<file path="config.mk">
export PLATFORM = ihp-sg13g2
export DESIGN_NAME = simon_req_scheduler
export DESIGN_NICKNAME = d
export VERILOG_FILES = /design/src/rtl/simon_req_scheduler.sv
export SDC_FILE = /design/constraint.sdc
export NUM_CORES = 1
export LEC_CHECK = 0
export ABC_AREA = 1
export BUFFER_PORTS_ARGS = -buffer_cell sg13g2_buf_4
export CAP_MARGIN = 20
export CORE_ASPECT_RATIO = 0.5
export CORE_MARGIN = 20
export CORE_UTILIZATION = 30
export DETAILED_ROUTE_END_ITERATION = 8
export PLACE_DENSITY = 0.58
export SLEW_MARGIN = 25
export SYNTH_ARGS = -nofsm -noshare
export SYNTH_HDL_FRONTEND = slang
export SYNTH_SLANG_ARGS = --single-unit
</file>
<file path="constraint.sdc">
create_clock -name clk -period 6.4 [get_ports clk]
set_input_delay 0.96 -clock clk [delete_from_list [all_inputs] [get_ports clk]]
set_output_delay 0.96 -clock clk [all_outputs]
set_load 0.02 [all_outputs]
</file>
<file path="src/rtl/simon_req_scheduler.sv">
// Round-robin front end that shares one SIMON core between NREQ requesters.
// Keeps the last key loaded into the core so repeated keys skip key expansion.
module simon_req_scheduler #(
    parameter int N       = 16,
    parameter int M       = 4,
    parameter int NREQ    = 2,
    parameter int TIMEOUT = 255
) (
    input  logic                  clk,
    input  logic                  R,
    input  logic [NREQ-1:0]       req_valid,
    input  logic [NREQ-1:0]       req_enc_dec,
    input  logic [NREQ*2*N-1:0]   req_data,
    input  logic [NREQ*M*N-1:0]   req_key,
    output logic [NREQ-1:0]       req_ready,
    output logic [NREQ-1:0]       resp_valid,
    input  logic [NREQ-1:0]       resp_ready,
    output logic [2*N-1:0]        resp_data,
    output logic                  resp_err,
    input  logic                  key_flush,
    output logic                  newDATA,
    output logic                  newKEY,
    output logic                  readDATA,
    output logic                  enc_dec,
    output logic [2*N-1:0]        inDATA,
    output logic [M*N-1:0]        KEY,
    input  logic                  loadDATA,
    input  logic                  loadKEY,
    input  logic                  doneDATA,
    input  logic [2*N-1:0]        outDATA
);
    localparam int BW = 2 * N;
    localparam int KW = M * N;
    localparam int GW = $clog2(NREQ);
    localparam int TW = $clog2(TIMEOUT + 1);

    typedef enum logic [1:0] {
        IDLE      = 2'd0,
        ISSUE     = 2'd1,
        WAIT_DONE = 2'd2,
        RESP      = 2'd3
    } state_t;

    state_t          state_r;
    logic [GW-1:0]   rr_ptr_r;
    logic [GW-1:0]   grant_r;
    logic [KW-1:0]   cache_r;
    logic            key_valid_r;
    logic [TW-1:0]   timer_r;

    logic            pick_found_s;
    logic [GW-1:0]   pick_idx_s;
    logic [BW-1:0]   sel_data_s;
    logic [KW-1:0]   sel_key_s;
    logic            sel_enc_s;
    logic            hit_s;
    logic            data_pend_s;
    logic            key_pend_s;
    logic            timeout_s;
    logic [NREQ-1:0] pick_oh_s;
    logic [NREQ-1:0] grant_oh_s;
    logic [GW-1:0]   rr_next_s;

    // First requesting lane at or above the round-robin pointer, wrapping modulo NREQ.
    always_comb begin
        int cand;
        pick_found_s = 1'b0;
        pick_idx_s   = '0;
        sel_data_s   = '0;
        sel_key_s    = '0;
        sel_enc_s    = 1'b0;
        cand         = 0;
        for (int i = 0; i < NREQ; i++) begin
            cand = int'(rr_ptr_r) + i;
            cand = (cand >= NREQ) ? cand - NREQ : cand;
            if (!pick_found_s && req_valid[cand]) begin
                pick_found_s = 1'b1;
                pick_idx_s   = GW'(cand);
                sel_data_s   = req_data[cand*BW +: BW];
                sel_key_s    = req_key[cand*KW +: KW];
                sel_enc_s    = req_enc_dec[cand];
            end else begin
                pick_found_s = pick_found_s;
            end
        end
    end

    // A flush on the accept edge must not let a stale cache entry count as a hit.
    assign hit_s       = key_valid_r && !key_flush && (sel_key_s == cache_r);
    assign data_pend_s = newDATA && !loadDATA;
    assign key_pend_s  = newKEY && !loadKEY;
    assign timeout_s   = (timer_r == TW'(TIMEOUT));
    assign pick_oh_s   = {{(NREQ-1){1'b0}}, 1'b1} << pick_idx_s;
    assign grant_oh_s  = {{(NREQ-1){1'b0}}, 1'b1} << grant_r;
    assign rr_next_s   = (grant_r == GW'(NREQ - 1)) ? '0 : grant_r + GW'(1);

    // Transaction FSM: accept, core handshake, timeout abort and response hold.
    always_ff @(posedge clk or posedge R) begin
        if (R) begin
            state_r     <= IDLE;
            rr_ptr_r    <= '0;
            grant_r     <= '0;
            cache_r     <= '0;
            key_valid_r <= 1'b0;
            timer_r     <= '0;
            req_ready   <= '0;
            resp_valid  <= '0;
            resp_data   <= '0;
            resp_err    <= 1'b0;
            newDATA     <= 1'b0;
            newKEY      <= 1'b0;
            readDATA    <= 1'b0;
            enc_dec     <= 1'b0;
            inDATA      <= '0;
            KEY         <= '0;
        end else begin
            req_ready <= '0;
            if (key_flush) begin
                key_valid_r <= 1'b0;
            end
            case (state_r)
                IDLE: begin
                    if (pick_found_s) begin
                        req_ready <= pick_oh_s;
                        grant_r   <= pick_idx_s;
                        inDATA    <= sel_data_s;
                        KEY       <= sel_key_s;
                        enc_dec   <= sel_enc_s;
                        newDATA   <= 1'b1;
                        newKEY    <= ~hit_s;
                        timer_r   <= '0;
                        state_r   <= ISSUE;
                    end
                end
                ISSUE: begin
                    if (timeout_s) begin
                        newDATA     <= 1'b0;
                        newKEY      <= 1'b0;
                        resp_err    <= 1'b1;
                        resp_data   <= '0;
                        key_valid_r <= 1'b0;
                        resp_valid  <= grant_oh_s;
                        state_r     <= RESP;
                    end else begin
                        timer_r <= timer_r + TW'(1);
                        if (loadDATA) begin
                            newDATA <= 1'b0;
                        end
                        if (newKEY && loadKEY) begin
                            newKEY      <= 1'b0;
                            cache_r     <= KEY;
                            key_valid_r <= ~key_flush;
                        end
                        if (!data_pend_s && !key_pend_s) begin
                            state_r <= WAIT_DONE;
                        end
                    end
                end
                WAIT_DONE: begin
                    if (doneDATA) begin
                        resp_data  <= outDATA;
                        readDATA   <= 1'b1;
                        resp_valid <= grant_oh_s;
                        state_r    <= RESP;
                    end else if (timeout_s) begin
                        resp_err    <= 1'b1;
                        resp_data   <= '0;
                        key_valid_r <= 1'b0;
                        resp_valid  <= grant_oh_s;
                        state_r     <= RESP;
                    end else begin
                        timer_r <= timer_r + TW'(1);
                    end
                end
                RESP: begin
                    readDATA <= 1'b0;
                    if (resp_ready[grant_r]) begin
                        resp_valid <= '0;
                        resp_data  <= '0;
                        resp_err   <= 1'b0;
                        rr_ptr_r   <= rr_next_s;
                        state_r    <= IDLE;
                    end
                end
                default: begin
                    newDATA    <= 1'b0;
                    newKEY     <= 1'b0;
                    readDATA   <= 1'b0;
                    resp_valid <= '0;
                    state_r    <= IDLE;
                end
            endcase
        end
    end
endmodule
</file>
==> reports/qor.yml, run 1 <==
synth_nets: 2103
drtPass1Iterations: 5
pre_cts_ws_ps: 2920
gp_congestion: 0.483
fin_nets: 2583
status: "finished clean"
required_ps: 6520
clock_latency_ps: 250
ys_seq_elements: 214
path_max_fanout: 8
core_area_um2: 78400
path_clk_slew_ps: 30
crit_type: "primary input to flip-flop"
ys_seq_area_frac: 0.438
cts.path.max_buffers: 3
ctsHoldBuffers: 0
die_w_um: 439
setup_ws_ps: 3160
grt_start_max_net_pins: 9
ant_nets: 0
worstPathArrival_ps: 3360
power_w: 0.00664
grt_pass1_wl_um: 97600
drt_iter0_drc: 761
final_max_slew_viol_count: 0
htreeDepth: 2
finalSetupViolations: 0
synth.avg_cell_area_um2: 12.8
min_period_over_period: 0.506
synth_cell_type_count: 27
cts-resized-gates: 0
cts_tree: "built"
cts-root-buf: "buf_16"
power_leakage_nw: 3140
period_needed_ps: 3240
hold_violations: 0
die_h_um: 240
yosys-top-cells-area: "dfrbpq_1, nand2_1, o21ai_1"
syn_inst: 1867
drv_fanout: 0
worstMarginPinSlew_ps: 548
drc_errors: 0
layout_common_cells: "nand2_1, buf_4, o21ai_1"
yosys_warnings: 1
start_util: 0.305
globalRouteOverflowTotal: 0
drt-total-wl_um: 65800
utilization: 0.395
drv_cap: 0
end_kind: "flip-flop"
numCtsBuffers: 32
taps: 0
diodes: 0
portBuffers: 372
hp-class: "flip-flop to flip-flop"
io-pin-count: 373
relSlewSlack: 0.782
fmax_mhz: 309
rsz0062_at_grt: "no"
fin_skew_ps: 6.02
routed_via_density: 5.73
post-dp-hpwl_um: 55600
syn2layout_area_growth_pct: 29.6
avgRoutedWirePerCell_um: 28.0
clkSinkCount: 214
final_common_cell: "nand2_1"
vias: 13500
cts_setup_buffers: 0
tns_ps: 0
grt_pass1_vias: 13300
die_area_um2: 105000
synth_top_cell_area_share: 0.438
ir_worst_vdd_uv: 6160
rows: 52
synth_area_um2: 23900
cp-start-kind: "primary input"
fillers: 5097
drive_gt1_frac: 0.180
track_usage: 0.0788
antenna_found_initial: 0
power.density_nw_per_um2: 214
post-synth-top-area-cell: "dfrbpq_1"
cell families (layout without fill, tap and decap cells):
| logic type | Yosys count | count (layout) | synth area share |
|---|---|---|---|
| flip-flops | 214 | 214 | 0.438 |
| XOR/XNOR | 22 | 22 | 0.0134 |
| buffers and inverters | 346 | 826 | 0.104 |
| AO/OA/AOI/OAI | 416 | 416 | 0.161 |
| AND/OR/NAND/NOR | 858 | 858 | 0.275 |
| multiplexers | 11 | 11 | 0.00835 |
flip-flops by register name, summed over array words and instances, names as in the netlist, 2 cells and up:
register	cells
KEY	64
cache_r	64
inDATA	32
resp_data	32
timer_r	8
req_ready	2
resp_valid	2
state_r	2
cell usage after synthesis (all sizes together):
cell type	instances
nor2	62
o21ai	348
dfrbpq	214
nor3	3
and3	2
nand2	637
nand4	2
inv	233
mux2	11
a21oi	28
buf	113
xor2	5
a21o	4
nor2b	11
xnor2	17
nand2b	40
a22oi	36
nand3	101
worst max-delay path: stages:
cell	delay [ps]
buf_4	60
inv_1	60
nor2_2	80
nor2_2	120
inv_8	40
buf_1	160
buf_1	180
buf_1	190
buf_1	160
buf_1	180
buf_1	200
buf_1	170
buf_1	150
buf_1	200
buf_1	210
a22oi_1	130
o21ai_1	100
stage by stage:
| stage | area, µm² | std cells | hold slack, ps |
|---|---|---|---|
| CTS | 31000 | 2347 | 291 |
| detailed placement | 29500 | 2313 | 283 |
| finish | 31000 | 2347 | 288 |
| global placement | 29500 | 2313 | 280 |
| floorplan | 23900 | 1867 | 267 |
| global route | 31000 | 2347 | 302 |
metal layers:
metal	vias to the layer above	global-route usage	wire [µm]
Metal4	0	0.000320	1560
Metal5	-	0	0
Metal1	7042	-	-
Metal2	6184	0.224	40900
Metal3	224	0.104	23300
power by group:
group          total [W]  switching [W]  internal [W]
clock network    0.00116       0.000409      0.000751
registers        0.00284       0.000228       0.00261
logic            0.00263        0.00158       0.00105
total            0.00664        0.00222       0.00442
layout make-up:
cell class / count / area (µm²) / area share
Sequential cell: 214 / 10500 / 0.338
Inverter: 233 / 1300 / 0.0419
Clock buffer: 33 / 1500 / 0.0483
Clock inverter: 1 / 7.26 / 0.000234
Timing Repair Buffer: 559 / 6760 / 0.218
Multi-Input combinational cell: 1307 / 10900 / 0.353
path summary, 6_finish.rpt:
kind | start | slack [ps] | end | cells after the start
setup / recovery | req_valid[0] | 3160 | inDATA[19] | 17
hold / removal | inDATA[24] | 290 | inDATA[24] | 2
setup reg to reg | rr_ptr_r | 3420 | inDATA[19] | 17
hold reg to reg | inDATA[24] | 290 | inDATA[24] | 2
max in group asynchronous | R | 3930 | KEY[36] | 8
min in group asynchronous | R | 1020 | resp_data[10] | 2
Note: power is estimated with default switching activity, not from simulation.
==> inputs of run 2 (changes only) <==
--- a/config.mk
+++ b/config.mk
@@ -12,7 +12,7 @@
 export CORE_MARGIN = 20
 export CORE_UTILIZATION = 30
 export DETAILED_ROUTE_END_ITERATION = 8
-export PLACE_DENSITY = 0.58
+export PLACE_DENSITY = 0.6
 export SLEW_MARGIN = 25
 export SYNTH_ARGS = -nofsm -noshare
 export SYNTH_HDL_FRONTEND = slang
==> constraint.sdc (replaced) <==
create_clock -name clk -period 2.7 [get_ports clk]
set_input_delay 0.405 -clock clk [delete_from_list [all_inputs] [get_ports clk]]
set_output_delay 0.405 -clock clk [all_outputs]
set_load 0.02 [all_outputs]
==> run 2 against run 1 <==
Effect of this change: register-to-register slack worse by 2800 ps; wire length hardly changed; clock skew is 0.76 ps higher; sequential power is 140% higher; highest routed layer unchanged.
==> reports/qor.yml, run 2 (synthesized netlist as in run 1, its figures left out) <==
die_h_um: 240  # unchanged
max_stage_delay_ps: 260  # +50 ps
worstMarginPinSlew_ps: 405  # -143 ps
power_w: 0.0158  # +140%
r2r_start: "rr_ptr_r"
globalRouteOverflowTotal: 0  # unchanged
cts.path.max_buffers: 3  # unchanged
die_w_um: 439  # unchanged
rsz0062_at_grt: "no"
min_period_over_period: 0.765
r2r_cells: 16  # -1
post-dp-hpwl_um: 56000  # +0.75%
drt-total-wl_um: 65900  # about the same
drv_cap: 0  # unchanged
hp-class: "primary input to flip-flop"
cts_tree: "built"
cts-root-buf: "buf_16"
cp_common_cell: "nand2_1"
min_from: "key_flush"
taps: 0  # unchanged
ctsHoldBuffers: 0  # unchanged
grt_pass1_wl_um: 97900  # +0.23%
setup_ws_ps: 634  # -2530 ps
numCtsBuffers: 32  # unchanged
rrSetupSlack_ps: 630  # -2790 ps
top_regs: "KEY (64), cache_r (64)"
final_max_slew_viol_count: 0  # unchanged
rows: 52  # unchanged
crit_chain: "buf_1 -> inv_8 -> nand2_1 -> nand2_1 -> buf_1 -> nand2_2 -> buf_1 -> o21ai_1 -> xnor2_1 -> nand2_1 -> nor2_1 -> nand2_1 -> nor2_2 -> nand3_1 -> nand2_1 -> nand2_1"
fin_skew_ps: 6.78  # +0.757 ps
drv_fanout: 0  # unchanged
finalSetupViolations: 0  # unchanged
vias: 13400  # -0.65%
cts-resized-gates: 0  # unchanged
crit_type: "flip-flop to flip-flop"
regToRegEndpoint: "newKEY"
layout_common_cells: "nand2_1, buf_4, o21ai_1"
drive_gt1_frac: 0.184  # +0.00455
grt_start_max_net_pins: 9  # unchanged
routed_via_density: 5.65  # -1.4%
cp-start-kind: "flip-flop"
pre_cts_ws_ps: 426  # -2490 ps
holdWs_ps: 283  # -4.09 ps
path_clk_slew_ps: 30  # about the same
cts_setup_buffers: 0  # unchanged
tns_ps: 0  # unchanged
crit_slowest_cell: "dfrbpq_1"
grt_pass1_vias: 13200  # -0.62%
fin_nets: 2601  # +0.70%
period_needed_ps: 2070
gp_congestion: 0.476  # -1.3%
start_util: 0.305  # unchanged
hold_violations: 0  # unchanged
clkSinkCount: 214  # unchanged
clock_latency_ps: 250  # about the same
fmax_mhz: 484
avgRoutedWirePerCell_um: 27.9  # -0.68%
final_common_cell: "nand2_1"
drt_iter0_drc: 796  # +4.6%
power.density_nw_per_um2: 507  # +140%
status: "finished clean"
core_area_um2: 78400  # unchanged
antenna_found_initial: 0  # unchanged
worstHoldEndpoint: "key_valid_r"
hold_path_depth: 2  # unchanged
ant_nets: 0  # unchanged
drc_errors: 0  # unchanged
end_kind: "flip-flop"
path_max_fanout: 8  # unchanged
power_leakage_nw: 3140  # -0.18%
drtPass1Iterations: 5  # unchanged
htreeDepth: 2  # unchanged
relSlewSlack: 0.839  # +0.0569
io-pin-count: 373  # unchanged
syn2layout_area_growth_pct: 30.3
die_area_um2: 105000  # unchanged
portBuffers: 372  # unchanged
worstPathArrival_ps: 2200  # -1160 ps
required_ps: 2830  # -3690 ps
track_usage: 0.0791  # +0.000327
ir_worst_vdd_uv: 13800  # +120%
diodes: 0  # unchanged
==> run 2: changes by cell type in the layout (fill, tap and decap cells not counted), sizes merged <==
| cell | before | now |
|---|---|---|
| buf | 592 | 610 |
==> run 2: final cells by class <==
| type | instances | area (µm²) |
|---|---|---|
| clock inverters | 1 | 7.26 |
| flip-flops and latches | 214 | 10500 |
| fillers | 5066 | 47300 |
| repair buffers | 577 | 6910 |
| clock buffers | 33 | 1500 |
| multi-input cells | 1307 | 10900 |
| inverters | 233 | 1300 |
==> run 2: how the worst max path moves through the flow <==
stage / from / endpoint / slack (ps) / depth (start not counted)
2_1_floorplan: R / KEY[0] / 250 / 1
3_5_place_dp: req_valid[0] / newKEY / 430 / 18
5_1_grt: rr_ptr_r / newKEY / 410 / 16
4_1_cts: rr_ptr_r / newKEY / 570 / 16
3_3_place_gp: req_valid[0] / newKEY / 470 / 18
6_report: rr_ptr_r / newKEY / 630 / 16
==> run 2: report_power, final <==
| group | internal (W) | switching [W] |
|---|---|---|
| sequential | 0.00620 | 0.000559 |
| clock | 0.00178 | 0.000963 |
| combinational | 0.00252 | 0.00377 |
| total | 0.0105 | 0.00530 |
==> run 2: worst max-delay path, delay by kind of cell, from the launching register on <==
kind,cells,cell delay (ps)
AND/OR/NAND/NOR,10,780
AO/OA/AOI/OAI,1,190
XOR/XNOR,1,140
buffers and inverters,4,570
flip-flops,1,260
==> run 2: metrics by stage <==
step / cells / instance area, µm² / util
5_1_grt: 2365 / 31100 / 0.397
3_5_place_dp: 2331 / 29600 / 0.378
2_1_floorplan: 1867 / 23900 / -
3_3_place_gp: 2331 / 29600 / 0.378
6_report: 2365 / 31100 / 0.397
4_1_cts: 2365 / 31100 / 0.397
==> run 2: metal layers <==
layer / global-route usage / wire [µm] / part of all wire / vias up
Metal2: 0.227 / 41300 / 0.63 / 6025
Metal4: 0.00120 / 1740 / 0.026 / 0
Metal3: 0.102 / 22800 / 0.35 / 241
Metal5: 0 / 0 / 0 / -
Metal1: - / - / - / 7097
==> inputs of run 3 (changes only) <==
--- a/config.mk
+++ b/config.mk
@@ -12,7 +12,7 @@
 export CORE_MARGIN = 20
 export CORE_UTILIZATION = 30
 export DETAILED_ROUTE_END_ITERATION = 8
-export PLACE_DENSITY = 0.6
+export PLACE_DENSITY = 0.58
 export SLEW_MARGIN = 25
 export SYNTH_ARGS = -nofsm -noshare
 export SYNTH_HDL_FRONTEND = slang
==> constraint.sdc (replaced) <==
create_clock -name clk -period 2.05 [get_ports clk]
set_input_delay 0.3075 -clock clk [delete_from_list [all_inputs] [get_ports clk]]
set_output_delay 0.3075 -clock clk [all_outputs]
set_load 0.02 [all_outputs]
==> run 3 against run 2 <==
Effect of this change: critical path depth increased by 1; sequential share of layout area decreased by 0.43 points; global-route usage increased by 0.13 points; die area unchanged; clock power increased by 32%; total power increased by 33%; flip-flop and latch count unchanged; non-clock buffer count increased by 26; highest routed layer is now Metal5.
==> reports/qor.yml, run 3 (synthesized netlist as in run 1, its figures left out) <==
ant_nets: 0  # unchanged
routed_via_density: 5.65  # about the same
routed-wl-metal3_um: 24000  # +5.1%
rows: 52  # unchanged
drc_errors: 0  # unchanged
portBuffers: 372  # unchanged
finalSetupViolations: 0  # unchanged
numCtsBuffers: 32  # unchanged
clkSinkCount: 214  # unchanged
grt_start_max_net_pins: 9  # unchanged
gp_congestion: 0.487  # +2.2%
final_area_um2: 31600  # +1.3%
cts-root-buf: "buf_16"
end_kind: "flip-flop"
worstMarginPinSlew_ps: 505  # +101 ps
layout_common_cells: "nand2_1, buf_4, o21ai_1"
die_h_um: 240  # unchanged
period_needed_ps: 1780  # -290 ps
taps: 0  # unchanged
fillers: 4990  # -1.5%
drt-total-wl_um: 67300  # +2.2%
dpl_cell_area_um2: 30000  # +1.3%
drv_cap: 0  # unchanged
start_util: 0.305  # unchanged
wl_metal2_um: 41600  # +0.69%
drtPass1Iterations: 5  # unchanged
core_area_um2: 78400  # unchanged
cts_tree: "built"
worstPathArrival_ps: 1910  # -290 ps
clock_latency_ps: 260  # about the same
vias: 13500  # +1.1%
status: "finished clean"
fin_skew_ps: 6.02  # -0.760 ps
path_max_fanout: 8  # unchanged
track_usage: 0.0803  # +0.00127
io-pin-count: 373  # unchanged
final_max_slew_viol_count: 0  # unchanged
grt_pass1_vias: 13400  # +1.4%
globalRouteOverflowTotal: 0  # unchanged
hold_violations: 0  # unchanged
avgRoutedWirePerCell_um: 28.2  # +1.1%
antenna_found_initial: 0  # unchanged
htreeDepth: 2  # unchanged
crit_type: "flip-flop to flip-flop"
cts.path.max_buffers: 3  # unchanged
required_ps: 2180  # -650 ps
hp-class: "primary input to flip-flop"
drive_gt1_frac: 0.195  # +0.0105
power_w: 0.0210  # +33%
post-dp-hpwl_um: 57100  # +2.0%
diodes: 0  # unchanged
cp-start-kind: "flip-flop"
routed.top_layer: "Metal5"
drv_fanout: 0  # unchanged
tns_ps: 0  # unchanged
drt_iter0_drc: 864  # +8.5%
rsz0062_at_grt: "no"
path_clk_slew_ps: 20  # about the same
route.metal4.wl_um: 1720  # -1.5%
grt_pass1_wl_um: 99100  # +1.3%
fin_nets: 2627  # +1.0%
min_period_over_period: 0.867  # +0.101
top_regs: "KEY (64), cache_r (64)"
die_area_um2: 105000  # unchanged
relSlewSlack: 0.798  # -0.0401
power_leakage_nw: 3130  # -0.20%
power.density_nw_per_um2: 667  # +31%
syn2layout_area_growth_pct: 32.0
final_common_cell: "nand2_1"
fmax_mhz: 563  # +16%
ir_worst_vdd_uv: 21800  # +58%
ctsHoldBuffers: 0  # unchanged
die_w_um: 439  # unchanged
## run 3: changes by cell type in the layout (fill, tap and decap cells not counted), sizes merged
cell / previous run / this run
buf: 610 / 636
## run 3: report_power, final
part,total (W),internal [W],switching (W)
registers,0.00889,0.00817,0.000722
logic,0.00851,0.00349,0.00502
clock network,0.00364,0.00234,0.00129
total,0.0210,0.0140,0.00703
## run 3: path summary, 6_finish.rpt
check | endpoint | from | cells past startpoint | slack [ps]
setup / recovery | newKEY | rr_ptr_r | 17 | 270
hold / removal | key_valid_r | key_flush | 2 | 180
setup reg to reg | newKEY | rr_ptr_r | 17 | 270
hold reg to reg | cache_r[37] | cache_r[37] | 2 | 290
max in group asynchronous | resp_err | R | 5 | 1110
min in group asynchronous | timer_r[1] | R | 3 | 430
## run 3: timing repair
item,CTS,global route
endpoints found under the setup margin,0,2
resized for setup,0,4
setup buffers,0,0
## run 3: worst max-delay path, cell delays in order, from the launching register on
cell      delay (ps)
dfrbpq_2         240
buf_4            160
buf_2            130
buf_2            110
buf_1            120
nand2_1           70
nand2_1           50
nand3_1          100
nand3_1           60
nand2_1           60
nor2_1           100
nand2_1           70
nor2_1            60
nand2_1           50
nor2b_1           90
nand3_1           90
nand2_1           40
nand2_1           40
## run 3: per-stage QoR
| step | setup WS [ps] | utilization | instances | hold slack, ps |
|---|---|---|---|---|
| detailed placement | 41.3 | 0.383 | 2357 | 283 |
| global route | 12.0 | 0.403 | 2391 | 145 |
| floorplan | 595 | - | 1867 | 267 |
| finish | 273 | 0.403 | 2391 | 180 |
| global placement | 39.7 | 0.383 | 2355 | 278 |
| CTS | 114 | 0.402 | 2391 | 144 |
## run 3: cell type report
cell class	instances	area, µm²	area share
Multi-Input combinational cell	1307	10900	0.347
Sequential cell	214	10500	0.332
Timing Repair Buffer	603	7320	0.232
Clock buffer	33	1500	0.0474
Inverter	233	1300	0.0413
Clock inverter	1	7.26	0.000230
## run 3: layer usage
metal | vias up | GRT usage
Metal3 | 268 | 0.106
Metal4 | 4 | 0.00112
Metal5 | - | 0
Metal1 | 7131 | -
Metal2 | 6111 | 0.227
